`src/rtl/jtag_tap_ctrl_if.sv`:
```
// JTAG pin bundle: tms/tdi driven by the probe side, tdo/tdo_oe driven by the TAP.
interface jtag_tap_ctrl_if;
  logic tms;
  logic tdi;
  logic tdo;
  logic tdo_oe;

  modport master (output tms, output tdi, input tdo, input tdo_oe);
  modport slave  (input tms, input tdi, output tdo, output tdo_oe);
endinterface

```
`src/rtl/jtag_tap_ctrl.sv`:
```
// Parametrised IEEE 1149.1 TAP controller: 16-state FSM, IR, and the
// BYPASS / IDCODE / USER data registers. USER has parallel capture and
// update hooks for SoC debug logic.
module jtag_tap_ctrl #(
  parameter int                    IR_LEN       = 4,
  parameter logic [31:0]           IDCODE_VAL   = 32'h1000_0001,
  parameter int                    USER_DR_LEN  = 8,
  parameter logic [IR_LEN-1:0]     IDCODE_INSTR = IR_LEN'(1),
  parameter logic [IR_LEN-1:0]     USER_INSTR   = IR_LEN'(2)
) (
  input  logic                   tck,
  input  logic                   trst_n,
  jtag_tap_ctrl_if.slave         jtag,
  output logic [3:0]             state,
  output logic [IR_LEN-1:0]      instruction,
  input  logic [USER_DR_LEN-1:0] user_dr_in,
  output logic [USER_DR_LEN-1:0] user_dr_out,
  output logic                   user_update
);

  typedef enum logic [3:0] {
    TLR    = 4'hF, RTI    = 4'hC,
    SEL_DR = 4'h7, CAP_DR = 4'h6, SH_DR  = 4'h2, EX1_DR = 4'h1,
    PAU_DR = 4'h3, EX2_DR = 4'h0, UPD_DR = 4'h5,
    SEL_IR = 4'h4, CAP_IR = 4'hE, SH_IR  = 4'hA, EX1_IR = 4'h9,
    PAU_IR = 4'hB, EX2_IR = 4'h8, UPD_IR = 4'hD
  } tap_state_e;

  tap_state_e state_reg, state_next;

  logic [IR_LEN-1:0]      ir_sr_reg;
  logic [IR_LEN-1:0]      instruction_reg;
  logic                   bypass_reg;
  logic [31:0]            idcode_sr_reg;
  logic [USER_DR_LEN-1:0] user_sr_reg;
  logic [USER_DR_LEN-1:0] user_dr_out_reg;
  logic                   user_update_reg;
  logic                   tdo_reg, tdo_next;
  logic                   tdo_oe_reg, tdo_oe_next;

  logic sel_idcode, sel_user;
  logic [USER_DR_LEN-1:0] user_shift;

  assign sel_idcode = (instruction_reg == IDCODE_INSTR);
  assign sel_user   = (instruction_reg == USER_INSTR);

  // USER shift-right path built bitwise so a 1-bit register needs no special case.
  assign user_shift[USER_DR_LEN-1] = jtag.tdi;
  generate
    for (genvar gi = 0; gi < USER_DR_LEN - 1; gi++) begin : g_user_shift
      assign user_shift[gi] = user_sr_reg[gi+1];
    end
  endgenerate

  // TAP state register.
  always_ff @(posedge tck or negedge trst_n) begin
    if (!trst_n) state_reg <= TLR;
    else         state_reg <= state_next;
  end

  // TAP next-state decode from tms.
  always_comb begin
    state_next = TLR;
    case (state_reg)
      TLR:     state_next = jtag.tms ? TLR    : RTI;
      RTI:     state_next = jtag.tms ? SEL_DR : RTI;
      SEL_DR:  state_next = jtag.tms ? SEL_IR : CAP_DR;
      CAP_DR:  state_next = jtag.tms ? EX1_DR : SH_DR;
      SH_DR:   state_next = jtag.tms ? EX1_DR : SH_DR;
      EX1_DR:  state_next = jtag.tms ? UPD_DR : PAU_DR;
      PAU_DR:  state_next = jtag.tms ? EX2_DR : PAU_DR;
      EX2_DR:  state_next = jtag.tms ? UPD_DR : SH_DR;
      UPD_DR:  state_next = jtag.tms ? SEL_DR : RTI;
      SEL_IR:  state_next = jtag.tms ? TLR    : CAP_IR;
      CAP_IR:  state_next = jtag.tms ? EX1_IR : SH_IR;
      SH_IR:   state_next = jtag.tms ? EX1_IR : SH_IR;
      EX1_IR:  state_next = jtag.tms ? UPD_IR : PAU_IR;
      PAU_IR:  state_next = jtag.tms ? EX2_IR : PAU_IR;
      EX2_IR:  state_next = jtag.tms ? UPD_IR : SH_IR;
      UPD_IR:  state_next = jtag.tms ? SEL_DR : RTI;
      default: state_next = TLR;
    endcase
  end

  // Instruction shift register: capture the mandatory 01 pattern, shift LSB first.
  always_ff @(posedge tck or negedge trst_n) begin
    if (!trst_n) begin
      ir_sr_reg <= '0;
    end else if (state_reg == CAP_IR) begin
      ir_sr_reg <= IR_LEN'(1);
    end else if (state_reg == SH_IR) begin
      ir_sr_reg <= {jtag.tdi, ir_sr_reg[IR_LEN-1:1]};
    end
  end

  // Active instruction: held at IDCODE while in TLR, loaded in UPD_IR.
  always_ff @(posedge tck or negedge trst_n) begin
    if (!trst_n) begin
      instruction_reg <= IDCODE_INSTR;
    end else if (state_reg == TLR) begin
      instruction_reg <= IDCODE_INSTR;
    end else if (state_reg == UPD_IR) begin
      instruction_reg <= ir_sr_reg;
    end
  end

  // BYPASS register: only moves when neither IDCODE nor USER is selected.
  always_ff @(posedge tck or negedge trst_n) begin
    if (!trst_n) begin
      bypass_reg <= 1'b0;
    end else if (!sel_idcode && !sel_user) begin
      if (state_reg == CAP_DR)     bypass_reg <= 1'b0;
      else if (state_reg == SH_DR) bypass_reg <= jtag.tdi;
    end
  end

  // IDCODE register: capture the fixed id, shift right with tdi into bit 31.
  always_ff @(posedge tck or negedge trst_n) begin
    if (!trst_n) begin
      idcode_sr_reg <= '0;
    end else if (sel_idcode) begin
      if (state_reg == CAP_DR)     idcode_sr_reg <= IDCODE_VAL;
      else if (state_reg == SH_DR) idcode_sr_reg <= {jtag.tdi, idcode_sr_reg[31:1]};
    end
  end

  // USER register: parallel capture from SoC, serial shift, parallel update to SoC.
  always_ff @(posedge tck or negedge trst_n) begin
    if (!trst_n) begin
      user_sr_reg     <= '0;
      user_dr_out_reg <= '0;
      user_update_reg <= 1'b0;
    end else begin
      user_update_reg <= 1'b0;
      if (sel_user) begin
        case (state_reg)
          CAP_DR: user_sr_reg <= user_dr_in;
          SH_DR:  user_sr_reg <= user_shift;
          UPD_DR: begin
            user_dr_out_reg <= user_sr_reg;
            user_update_reg <= 1'b1;
          end
          default: ;
        endcase
      end
    end
  end

  // Serial output select; only the two shift states drive the pin.
  always_comb begin
    tdo_next    = 1'b0;
    tdo_oe_next = 1'b0;
    case (state_reg)
      SH_IR: begin
        tdo_next    = ir_sr_reg[0];
        tdo_oe_next = 1'b1;
      end
      SH_DR: begin
        tdo_oe_next = 1'b1;
        if (sel_idcode)    tdo_next = idcode_sr_reg[0];
        else if (sel_user) tdo_next = user_sr_reg[0];
        else               tdo_next = bypass_reg;
      end
      default: ;
    endcase
  end

  // tdo changes on falling tck so the probe samples a stable bit on the rising edge.
  always_ff @(negedge tck or negedge trst_n) begin
    if (!trst_n) begin
      tdo_reg    <= 1'b0;
      tdo_oe_reg <= 1'b0;
    end else begin
      tdo_reg    <= tdo_next;
      tdo_oe_reg <= tdo_oe_next;
    end
  end

  assign jtag.tdo    = tdo_reg;
  assign jtag.tdo_oe = tdo_oe_reg;
  assign state       = state_reg;
  assign instruction = instruction_reg;
  assign user_dr_out = user_dr_out_reg;
  assign user_update = user_update_reg;

endmodule

```
`src/flat_wrapper.sv`:
```
// flat-port wrapper written by rule: the top's interface ports become plain ports
module jtag_tap_ctrl_flat 
#(
  parameter int                    IR_LEN       = 4,
  parameter logic [31:0]           IDCODE_VAL   = 32'h1000_0001,
  parameter int                    USER_DR_LEN  = 8,
  parameter logic [IR_LEN-1:0]     IDCODE_INSTR = IR_LEN'(1),
  parameter logic [IR_LEN-1:0]     USER_INSTR   = IR_LEN'(2)
)
  (tck, trst_n, state, instruction, user_dr_in, user_dr_out, user_update, jtag_tms, jtag_tdi, jtag_tdo, jtag_tdo_oe);
  jtag_tap_ctrl_if jtag_i ();
  input  logic tck;
  input  logic trst_n;
  output logic [3:0] state;
  output logic [IR_LEN-1:0] instruction;
  input  logic [USER_DR_LEN-1:0] user_dr_in;
  output logic [USER_DR_LEN-1:0] user_dr_out;
  output logic user_update;
  input wire logic [$bits(jtag_i.tms)-1:0] jtag_tms;
  input wire logic [$bits(jtag_i.tdi)-1:0] jtag_tdi;
  output wire logic [$bits(jtag_i.tdo)-1:0] jtag_tdo;
  output wire logic [$bits(jtag_i.tdo_oe)-1:0] jtag_tdo_oe;
  assign jtag_i.tms = jtag_tms;
  assign jtag_i.tdi = jtag_tdi;
  assign jtag_tdo = jtag_i.tdo;
  assign jtag_tdo_oe = jtag_i.tdo_oe;
  jtag_tap_ctrl #(.IR_LEN(IR_LEN), .IDCODE_VAL(IDCODE_VAL), .USER_DR_LEN(USER_DR_LEN), .IDCODE_INSTR(IDCODE_INSTR), .USER_INSTR(USER_INSTR)) u_core (.tck(tck), .trst_n(trst_n), .jtag(jtag_i), .state(state), .instruction(instruction), .user_dr_in(user_dr_in), .user_dr_out(user_dr_out), .user_update(user_update));
endmodule
```
`config.mk`:
```
export PLATFORM = ihp-sg13g2
export DESIGN_NAME = jtag_tap_ctrl_flat
export DESIGN_NICKNAME = d
export VERILOG_FILES = /design/src/rtl/jtag_tap_ctrl_if.sv /design/src/rtl/jtag_tap_ctrl.sv /design/src/flat_wrapper.sv
export SDC_FILE = /design/constraint.sdc
export NUM_CORES = 1
export LEC_CHECK = 0
export ABC_CLOCK_PERIOD_IN_PS = 1300
export BUFFER_PORTS_ARGS = -buffer_cell sg13g2_buf_2
export CAP_MARGIN = 25
export CORE_MARGIN = 24
export CORE_UTILIZATION = 25
export DETAILED_ROUTE_END_ITERATION = 10
export SLEW_MARGIN = 10
export SYNTH_ARGS = -nofsm -noshare
export SYNTH_HDL_FRONTEND = slang
export SYNTH_SLANG_ARGS = --single-unit
```
`constraint.sdc`:
```
create_clock -name tck -period 1.3 [get_ports tck]
set_input_delay 0.13 -clock tck [delete_from_list [all_inputs] [get_ports tck]]
set_output_delay 0.13 -clock tck [all_outputs]
set_load 0.005 [all_outputs]
```
# Yosys cells after proc, flatten, opt, wreduce, memory -nomap -nowiden
# Cells that the tools add are included.
dict set report totals {
  elab_cells 70
  output_inout_bits 19
  register_bits 64
}
dict set report op_classes {
  eq_ne 17
  mux 28
  n_reduce_logical 15
}
# op count
set ops {}
lappend ops {{32-bit 2-to-1 mux} 2}
lappend ops {{4-bit one-hot mux with 12 select lines} 1}
lappend ops {{4-bit equality test, second input constant} 8}
lappend ops {{4-bit 2-to-1 mux} 5}
lappend ops {{4-bit by 3-bit equality test with 1-bit output, second input constant} 4}
lappend ops {{8-bit one-hot mux with 2 select lines} 1}
lappend ops {{4-bit by 2-bit equality test with 1-bit output, second input constant} 3}
lappend ops {{2-bit 2-to-1 mux} 6}
lappend ops {{3-bit 2-to-1 mux} 4}
lappend ops {{4-bit by 1-bit equality test with 1-bit output, second input constant} 2}
lappend ops {{1-bit 2-to-1 mux} 8}
lappend ops {{2-bit AND reduction} 4}
lappend ops {{2-bit nonzero test} 3}
lappend ops {{2-bit OR reduction} 3}
lappend ops {{4-bit logical NOT} 1}
lappend ops {{3-bit OR reduction} 1}
lappend ops {{1-bit logical NOT} 2}
lappend ops {{1-bit one-hot mux with 2 select lines} 1}
lappend ops {{1-bit logical AND} 1}

# Longest topological paths before layout
# Gate-level depths: netlist (run 1).
dict set report depth {
  word_depth 4
  depth_mapped 7
}

==> results of run 1 <==
-- final timing paths --
kind	end	cells after the start	from	slack (ns)
worst max-delay path	u_core.jtag.tdo$_DFF_NN0_	4	u_core.instruction[2]$_DFFE_PN0P_	-0.11
worst min-delay path	u_core.state[0]$_DFF_PN1_	2	jtag_tms	0.02
worst max register to register	u_core.jtag.tdo$_DFF_NN0_	4	u_core.instruction[2]$_DFFE_PN0P_	-0.11
worst min register to register	u_core.idcode_sr_reg[18]$_DFFE_PN0P_	2	u_core.idcode_sr_reg[19]$_DFFE_PN0P_	0.28
max in group asynchronous	u_core.jtag.tdo_oe$_DFF_NN0_	1	trst_n	0.54
min in group asynchronous	u_core.instruction[1]$_DFFE_PN0P_	1	trst_n	0.09
-- power groups by stage --
stage	combinational (W)	clock, W	sequential, W
global placement	0.00114	0.00000913	0.00325
CTS	0.00120	0.00257	0.00325
floorplan	0.000830	0.00000913	0.00322
global route	0.00134	0.00268	0.00328
detailed placement	0.00117	0.00000913	0.00326
finish	0.00121	0.00254	0.00325
-- cells in the final DEF (no fill, tap or decap), types with 3 or more instances in the layout --
cell      synthesis  layout
a21oi_1           4       4
dfrbpq_1         64      60
nand3_1          37      37
nor2_1            6       5
nor2_2            3       4
and2_1            3       3
mux2_1           27      27
dfrbpq_2          0       4
buf_1             4      51
buf_16            0      16
inv_1            43      43
o21ai_1          45      45
buf_2             2      35
buf_8             5       3
-- metal layers --
| layer | vias to the layer above | share of wire [%] | GRT usage [%] | wire length, um |
|---|---|---|---|---|
| Metal1 | 1127 | - | - | - |
| Metal2 | 938 | 54 | 8.429 | 4679 |
| Metal3 | 25 | 44 | 5.346 | 3807 |
| Metal4 | 2 | 2.2 | 0 | 189 |
| Metal5 | - | 0.081 | 0 | 7 |
-- layout make-up --
| class | count | area share [%] |
|---|---|---|
| clock buffers | 19 | 11.80 |
| repair buffers | 88 | 11.57 |
| inverters | 42 | 3.558 |
| clock inverters | 2 | 0.1681 |
| multi-input cells | 141 | 24.38 |
| flip-flops and latches | 64 | 48.53 |
-- metrics by stage --
step	hold slack, ns	util (%)	TNS, ns
5_1_grt	0.03384	32.26	-0.2761
3_5_place_dp	0.2795	28.12	-0.1232
6_report	0.02216	32.26	-0.1738
4_1_cts	0.007919	32.10	-0.1805
2_1_floorplan	0.2022	-	-0.1354
3_3_place_gp	0.2741	28.08	-0.07428
-- Yosys cell counts (all sizes together) (2+ instances only) --
master   n
a21o     2
a21oi    4
and2     3
buf     17
dfrbpq  64
inv     43
mux2    27
nand2    2
nand3   37
nand4    2
nor2     9
nor3     3
nor4     2
o21ai   45
-- cell families (layout without fill, tap and decap cells) --
group	Yosys count	after routing	share of synthesized area, %
DFF	64	64	60.50
muxes	27	27	9.454
buffers and inverters	60	151	9.384
and+or+nand+nor	63	63	11.59
AOI/OAI and AO/OA	51	51	9.069
-- critical path: stages (launching register included) --
cell      delay [ns]
dfrbpq_2        0.21
or4_1           0.24
nor2_2          0.07
nor3_1          0.04
a21o_1          0.11
-- what timing repair did --
| item | in CTS | in global routing |
|---|---|---|
| pin swaps | 2 | 3 |
| endpoints found under the setup margin | 3 | 32 |
| endpoints found under the hold margin | 0 | 0 |
| setup buffers | 1 | 2 |
| resized for setup | 6 | 6 |
==> run metrics, run 1 <==
run status=complete, but fails checks; violated checks=max-fanout violations, negative setup slack; Critical Path Source Type=flop; first-pass iteration count of the detailed router=4; vias per cell=5.876; height of the chip=192.0 um; RePlAce Congestion=0.5097; Max Cap Viol=0; Clock Skew=0.01982 ns; CTS tree=built; Root Buffer=buf_8; Pint=0.005507 W; sequential share of the synthesized area=60.50%; cell area after synthesis=5182 um^2; number of global-route vias before repair=2198; antenna-violating nets left=0; share of layout cells above drive strength 1=19.38%; Clk pwr share=36.3%; cts bufs inserted=17; Worst-path clk slew=0.03 ns; LEAKAGE=899.9 nW; endpoint type of the worst setup path=flop; hold_buf cts=0; Synth area leaders=dfrbpq_1, mux2_1, o21ai_1, nand3_1, inv_1; Netlist cell types=25; crit path DAT=0.95 ns; area share of the largest cell type after synthesis=60.50%; n_diodes=0; Non-Filler Instances=356; Min-Delay Path Class=in2reg; pre-CTS setup slack=-0.1232 ns; post-synthesis net count=277; Switching Fraction=21.35%; max-slew violation count=0; DRC violations left=0; max-fanout violation count=1; placed cell area=5645 um^2; final worst setup slack=-0.1077 ns; DP Wirelength=6463 um; FF/Latch Area=3143 um^2; Clock Latency Late Sink=0.31 ns; Gate power share=17.2%; Port Buf Inserts=30; syn avg cell area=19.55 um^2; Nets=368; largest net degree at the start of global routing=17; sequential share of power=46.5%; Die Area=36850 um^2; # Taps=0; I/O pin cnt=31; peak supply drop=8.190 mV; clock sinks=64; WL per Instance=24.39 um; Slew headroom=89.51%; Inst Count DP=334; GRT Total Usage=3.360%; Power per Cell Area=1081 nW/um^2; Worst EP required=0.84 ns; Cells after Synth=265; RSZ-0062 raised after global routing=yes; DR vias=2092; max FFs per register=32; post-route design area=6476 um^2; FILL cells=1265; FF+latch count, synth=64; Post-synth top flop=dfrbpq_1; first-pass GRT wire length=13770 um; final setup vio count=3; P&R area growth vs syn=24.96%; Initial Utilization=25.82%; area leader, netlist=dfrbpq_1; GRT Residual Overflow=0; total power=0.007003 W; Worst Setup Path Type=reg2reg; initial antenna violation count=0; Slew @ Worst Pin=0.2629 ns; Iter 0 DRT Violations=78; Ys Warns=1; Max Root-Sink Buffers=2; Core ar.=20070 um^2; die width=192.0 um; area occupied by multi-input gates=1579 um^2; final hold violations=0; NetSw=0.001495 W; CP max FO=4; H-tree levels=4; row count=37; drt total wl=8683 um
Note: power is estimated with default switching activity, not from simulation.
==> inputs of run 2 (changes only) <==
--- a/config.mk
+++ b/config.mk
@@ -5,13 +5,13 @@
 export SDC_FILE = /design/constraint.sdc
 export NUM_CORES = 1
 export LEC_CHECK = 0
-export ABC_CLOCK_PERIOD_IN_PS = 1300
+export ABC_CLOCK_PERIOD_IN_PS = 1200
 export BUFFER_PORTS_ARGS = -buffer_cell sg13g2_buf_2
 export CAP_MARGIN = 25
 export CORE_MARGIN = 24
 export CORE_UTILIZATION = 25
 export DETAILED_ROUTE_END_ITERATION = 10
-export SLEW_MARGIN = 10
+export SLEW_MARGIN = 5
 export SYNTH_ARGS = -nofsm -noshare
 export SYNTH_HDL_FRONTEND = slang
 export SYNTH_SLANG_ARGS = --single-unit
==> constraint.sdc (replaced) <==
create_clock -name tck -period 1.2 [get_ports tck]
set_input_delay 0.12 -clock tck [delete_from_list [all_inputs] [get_ports tck]]
set_output_delay 0.12 -clock tck [all_outputs]
set_load 0.005 [all_outputs]
==> run 2 against run 1 <==
Net effect:
- the flow still finishes with violations (max-fanout violations, negative setup slack)
- via count about the same
- clock power increased by 8.3%
- largest power group unchanged
- non-clock buffer count rose by 7
- largest cell class unchanged
- first-iteration DRC count shrank 1.3%
- clock skew decreased by 0.0056 ns
- power rose by 8.9%
==> run metrics, run 2 (same netlist as run 1, synthesis figures left out) <==
LEAKAGE=888.1 nW; peak supply drop=12.64 mV; Worst-path clk slew=0.03 ns; hold_buf cts=0; Max Root-Sink Buffers=2; antenna-violating nets left=0; Worst EP required=0.78 ns; RSZ-0062 raised after global routing=yes; P&R area growth vs syn=27.07%; Root Buffer=buf_8; Nets=375; run status=complete, but fails checks; Pint=0.006017 W; WL per Instance=23.46 um; H-tree levels=4; Gate power share=17.9%; number of global-route vias before repair=2250; Switching Fraction=21.11%; most frequent cells in the layout=dfrbpq_1, o21ai_1, buf_1; # Taps=0; drt total wl=8494 um; RePlAce Congestion=0.5110; first-pass iteration count of the detailed router=4; Port Buf Inserts=30; sequential share of power=46.1%; Die Area=36850 um^2; CP max FO=5; Min-Delay Path Class=in2reg; Max stage delay on crit path=0.22 ns; first-pass GRT wire length=13540 um; Power per Cell Area=1159 nW/um^2; violated checks=max-fanout violations, negative setup slack; Buf+Inv Stages, Crit Path=0; cts bufs inserted=17; n_diodes=0; Clock Skew=0.01418 ns; CTS tree=built; GRT Total Usage=3.256%; die width=192.0 um; I/O pin cnt=31; Slew headroom=89.56%; CP max stage cell=or4_1; GRT Residual Overflow=0; Max Cap Viol=0; clock sinks=64; max-fanout violation count=1; CP top delay family=simple AND/OR/NAND/NOR gates; Initial Utilization=25.82%; Clk pwr share=36.0%; Non-Filler Instances=362; NetSw=0.001611 W; Worst Setup Path Type=reg2reg; max-slew violation count=0; Iter 0 DRT Violations=77; row count=37; endpoint type of the worst setup path=flop; final hold violations=0; crit path DAT=0.92 ns; Clock Latency Late Sink=0.30 ns; final setup vio count=3; Inst Count DP=338; DRC violations left=0; total power=0.007629 W; DP Wirelength=6218 um; initial antenna violation count=0; vias per cell=5.773; final worst setup slack=-0.1327 ns; height of the chip=192.0 um; Core ar.=20070 um^2; DR vias=2090; crit path cell chain=or4_1, nor2_1, nor3_1, a21o_1; Slew @ Worst Pin=0.2617 ns; share of layout cells above drive strength 1=22.38%; hold slack=0.008548 ns; largest net degree at the start of global routing=17; Critical Path Source Type=flop; max FFs per register=32; most common cell after layout, fill and taps aside=dfrbpq_1
==> run 2: cell count changes in the layout (fill, tap and decap cells not counted) <==
cell,before,now
buf_2,35,42
buf_1,51,45
buf_8,3,6
buf_4,2,4
dfrbpq_1,60,58
dfrbpq_2,4,6
nor2_1,5,6
nor2_2,4,3
nor4_1,0,1
nor4_2,2,1
==> run 2: power groups by stage <==
stage,Clock [W],Combinational (W),Sequential (W)
after global placement,0.00000989,0.00129,0.00352
after CTS,0.00278,0.00132,0.00351
after detailed placement,0.00000989,0.00129,0.00353
after floorplan,0.00000989,0.000929,0.00349
final,0.00275,0.00136,0.00352
after global routing,0.00287,0.00150,0.00354
==> run 2: final timing paths <==
path | from | end | slack (ns) | depth (start not counted)
max in group asynchronous | trst_n | u_core.user_dr_out[3]$_DFFE_PN0P_ | 0.45 | 4
min in group asynchronous | trst_n | u_core.instruction[1]$_DFFE_PN0P_ | 0.08 | 1
worst min-delay path | jtag_tms | u_core.state[2]$_DFF_PN1_ | 0.009 | 2
worst max register to register | u_core.instruction[1]$_DFFE_PN0P_ | u_core.jtag.tdo$_DFF_NN0_ | -0.13 | 4
worst min register to register | u_core.idcode_sr_reg[19]$_DFFE_PN0P_ | u_core.idcode_sr_reg[18]$_DFFE_PN0P_ | 0.28 | 2
worst max-delay path | u_core.instruction[1]$_DFFE_PN0P_ | u_core.jtag.tdo$_DFF_NN0_ | -0.13 | 4
==> run 2: final cells by class <==
type | instances | area (um^2)
clock buffer | 18 | 756.6
clock inverter | 2 | 10.89
fill | 1288 | 13490
inverter | 42 | 230.4
multi-input combinational | 141 | 1564
sequential | 64 | 3146
timing repair buffer | 95 | 876.4
==> run 2: stage by stage <==
step	util [%]	setup WS [ns]	cell area (um^2)	TNS, ns
finish	32.80	-0.1327	6584	-0.2590
global route	32.80	-0.1595	6584	-0.8207
CTS	32.39	-0.1358	6501	-0.3045
detailed placement	28.53	-0.1653	5726	-0.4421
global placement	28.53	-0.1365	5726	-0.2266
floorplan	-	-0.1852	5233	-0.1852
==> run 2: repair_timing <==
action	4_1_cts	5_1_grt
setup endpoints to repair	29	43
resized for setup	7	11
pin swaps	0	6
hold endpoints to repair	0	0
setup buffers	0	5
==> run 2: metal layers <==
metal / vias to the layer above / track usage [%] / routed length, um / share of wire [%]
Metal5: - / 0 / 0 / 0
Metal3: 30 / 5.213 / 3752 / 44
Metal4: 0 / 0 / 141 / 1.7
Metal2: 925 / 8.124 / 4599 / 54
Metal1: 1135 / - / - / -
==> inputs of run 3 (changes only) <==
--- a/config.mk
+++ b/config.mk
@@ -11,6 +11,7 @@
 export CORE_MARGIN = 24
 export CORE_UTILIZATION = 25
 export DETAILED_ROUTE_END_ITERATION = 10
+export HOLD_SLACK_MARGIN = 0.06
 export SLEW_MARGIN = 5
 export SYNTH_ARGS = -nofsm -noshare
 export SYNTH_HDL_FRONTEND = slang
==> run 3 against run 2 <==
Net effect:
- the flow still finishes with violations (max-fanout violations, negative setup slack)
- critical endpoint unchanged
- worst setup slack unchanged
- highest routed layer unchanged
- clock skew unchanged
- global-route usage barely moved
- worst hold slack improved by 0.072 ns
- clock power is essentially flat
- core utilization increased by 0.081 points
- power about the same
- critical path type unchanged
==> run metrics, run 3 (same netlist as run 1, synthesis figures left out) <==
crit path cell chain=or4_1, nor2_1, nor3_1, a21o_1; routed wl Metal3=3754 um; Critical Path Source Type=flop; NetSw=0.001610 W; CP max stage cell=or4_1; DP Wirelength=6218 um; Power per Cell Area=1156 nW/um^2; final core utilization=32.88%; Max stage delay on crit path=0.22 ns; Clock Skew=0.01418 ns; antenna-violating nets left=0; Min-Delay Path Class=in2async; Max Cap Viol=0; GRT Total Usage=3.258%; peak supply drop=12.64 mV; # Taps=0; row count=37; cts bufs inserted=17; run status=complete, but fails checks; most frequent cells in the layout=dfrbpq_1, o21ai_1, buf_1; CTS tree=built; Worst EP required=0.78 ns; P&R area growth vs syn=27.38%; die width=192.0 um; setup TNS=-0.2590 ns; hold slack=0.08006 ns; drt total wl=8499 um; I/O pin cnt=31; Non-Filler Instances=363; RePlAce Congestion=0.5110; Clock Latency Late Sink=0.30 ns; Worst-path clk slew=0.03 ns; largest net degree at the start of global routing=17; Core ar.=20070 um^2; violated checks=max-fanout violations, negative setup slack; crit path DAT=0.92 ns; final hold violations=0; Initial Utilization=25.82%; vias per cell=5.763; Iter 0 DRT Violations=94; Metal2 WL=4603 um; first-pass iteration count of the detailed router=4; most common cell after layout, fill and taps aside=dfrbpq_1; endpoint type of the worst setup path=flop; CP max FO=5; share of layout cells above drive strength 1=22.31%; WL per Instance=23.41 um; Worst Setup Path Type=reg2reg; sequential share of power=46.1%; Inst Count DP=338; DRC violations left=0; Switching Fraction=21.10%; max-slew violation count=0; clock sinks=64; Buf+Inv Stages, Crit Path=0; RSZ-0062 raised after global routing=yes; Pint=0.006019 W; CP top delay family=simple AND/OR/NAND/NOR gates; max FFs per register=32; post-route design area=6601 um^2; n_diodes=0; Port Buf Inserts=30; Nets=376; placed cell area=5726 um^2; number of global-route vias before repair=2256; H-tree levels=4; height of the chip=192.0 um; routed wire length on Metal4=141 um; Gate power share=17.9%; Slew @ Worst Pin=0.2617 ns; Max Root-Sink Buffers=2; GRT Residual Overflow=0; max-fanout violation count=1; final setup vio count=3; LEAKAGE=887.7 nW; Slew headroom=89.56%; final worst setup slack=-0.1327 ns; DR vias=2092; Root Buffer=buf_8; Die Area=36850 um^2; initial antenna violation count=0; first-pass GRT wire length=13550 um; Clk pwr share=36.0%
-- run 3: metal layers --
| layer | global-route usage [%] | up-vias | part of all wire (%) |
|---|---|---|---|
| Metal1 | - | 1137 | - |
| Metal2 | 8.124 | 925 | 54 |
| Metal3 | 5.223 | 30 | 44 |
| Metal4 | 0 | 0 | 1.7 |
| Metal5 | 0 | - | 0 |
-- run 3: worst reg2reg max path: cells and delay by family (launching register included) --
kind            cells  stage delay, ns
flops               1            0.20
compound gates      1            0.11
simple gates        3            0.32
-- run 3: final timing paths --
path | from | endpoint | slack [ns] | cells after the start
max | u_core.instruction[1]$_DFFE_PN0P_ | u_core.jtag.tdo$_DFF_NN0_ | -0.13 | 4
min | trst_n | u_core.instruction[1]$_DFFE_PN0P_ | 0.08 | 1
max reg2reg | u_core.instruction[1]$_DFFE_PN0P_ | u_core.jtag.tdo$_DFF_NN0_ | -0.13 | 4
min reg2reg | u_core.idcode_sr_reg[19]$_DFFE_PN0P_ | u_core.idcode_sr_reg[18]$_DFFE_PN0P_ | 0.28 | 2
max in group asynchronous | trst_n | u_core.user_dr_out[3]$_DFFE_PN0P_ | 0.45 | 4
min in group tck | user_dr_in[5] | u_core.user_sr_reg[5]$_DFFE_PN0P_ | 0.11 | 3
-- run 3: per-stage QoR --
stage	setup WS (ns)	power, W
finish	-0.1327	0.007630
global route	-0.1595	0.007921
CTS	-0.1358	0.007614
detailed placement	-0.1653	0.004834
global placement	-0.1365	0.004811
floorplan	-0.1852	0.004434
-- run 3: area by class of cell --
cell class              count  area [um^2]
fillers                  1285        13470
flip-flops and latches     64         3146
multi-input cells         141         1564
repair buffers             96        892.7
clock buffers              18        756.6
inverters                  42        230.4
clock inverters             2        10.89
-- run 3: repair_timing --
item / CTS / global route
setup endpoints to repair: 29 / 43
pin swaps: 0 / 6
setup buffers: 0 / 5
hold endpoints to repair: 4 / 0
gates resized for setup: 7 / 11
hold buffers: 1 / 0
-- run 3: power by group through the flow --
stage / registers [W] / logic, W / clock network, W
floorplan: 0.00349 / 0.000929 / 0.00000989
global placement: 0.00352 / 0.00129 / 0.00000989
detailed placement: 0.00353 / 0.00129 / 0.00000989
CTS: 0.00351 / 0.00132 / 0.00278
global route: 0.00354 / 0.00151 / 0.00287
finish: 0.00352 / 0.00136 / 0.00275
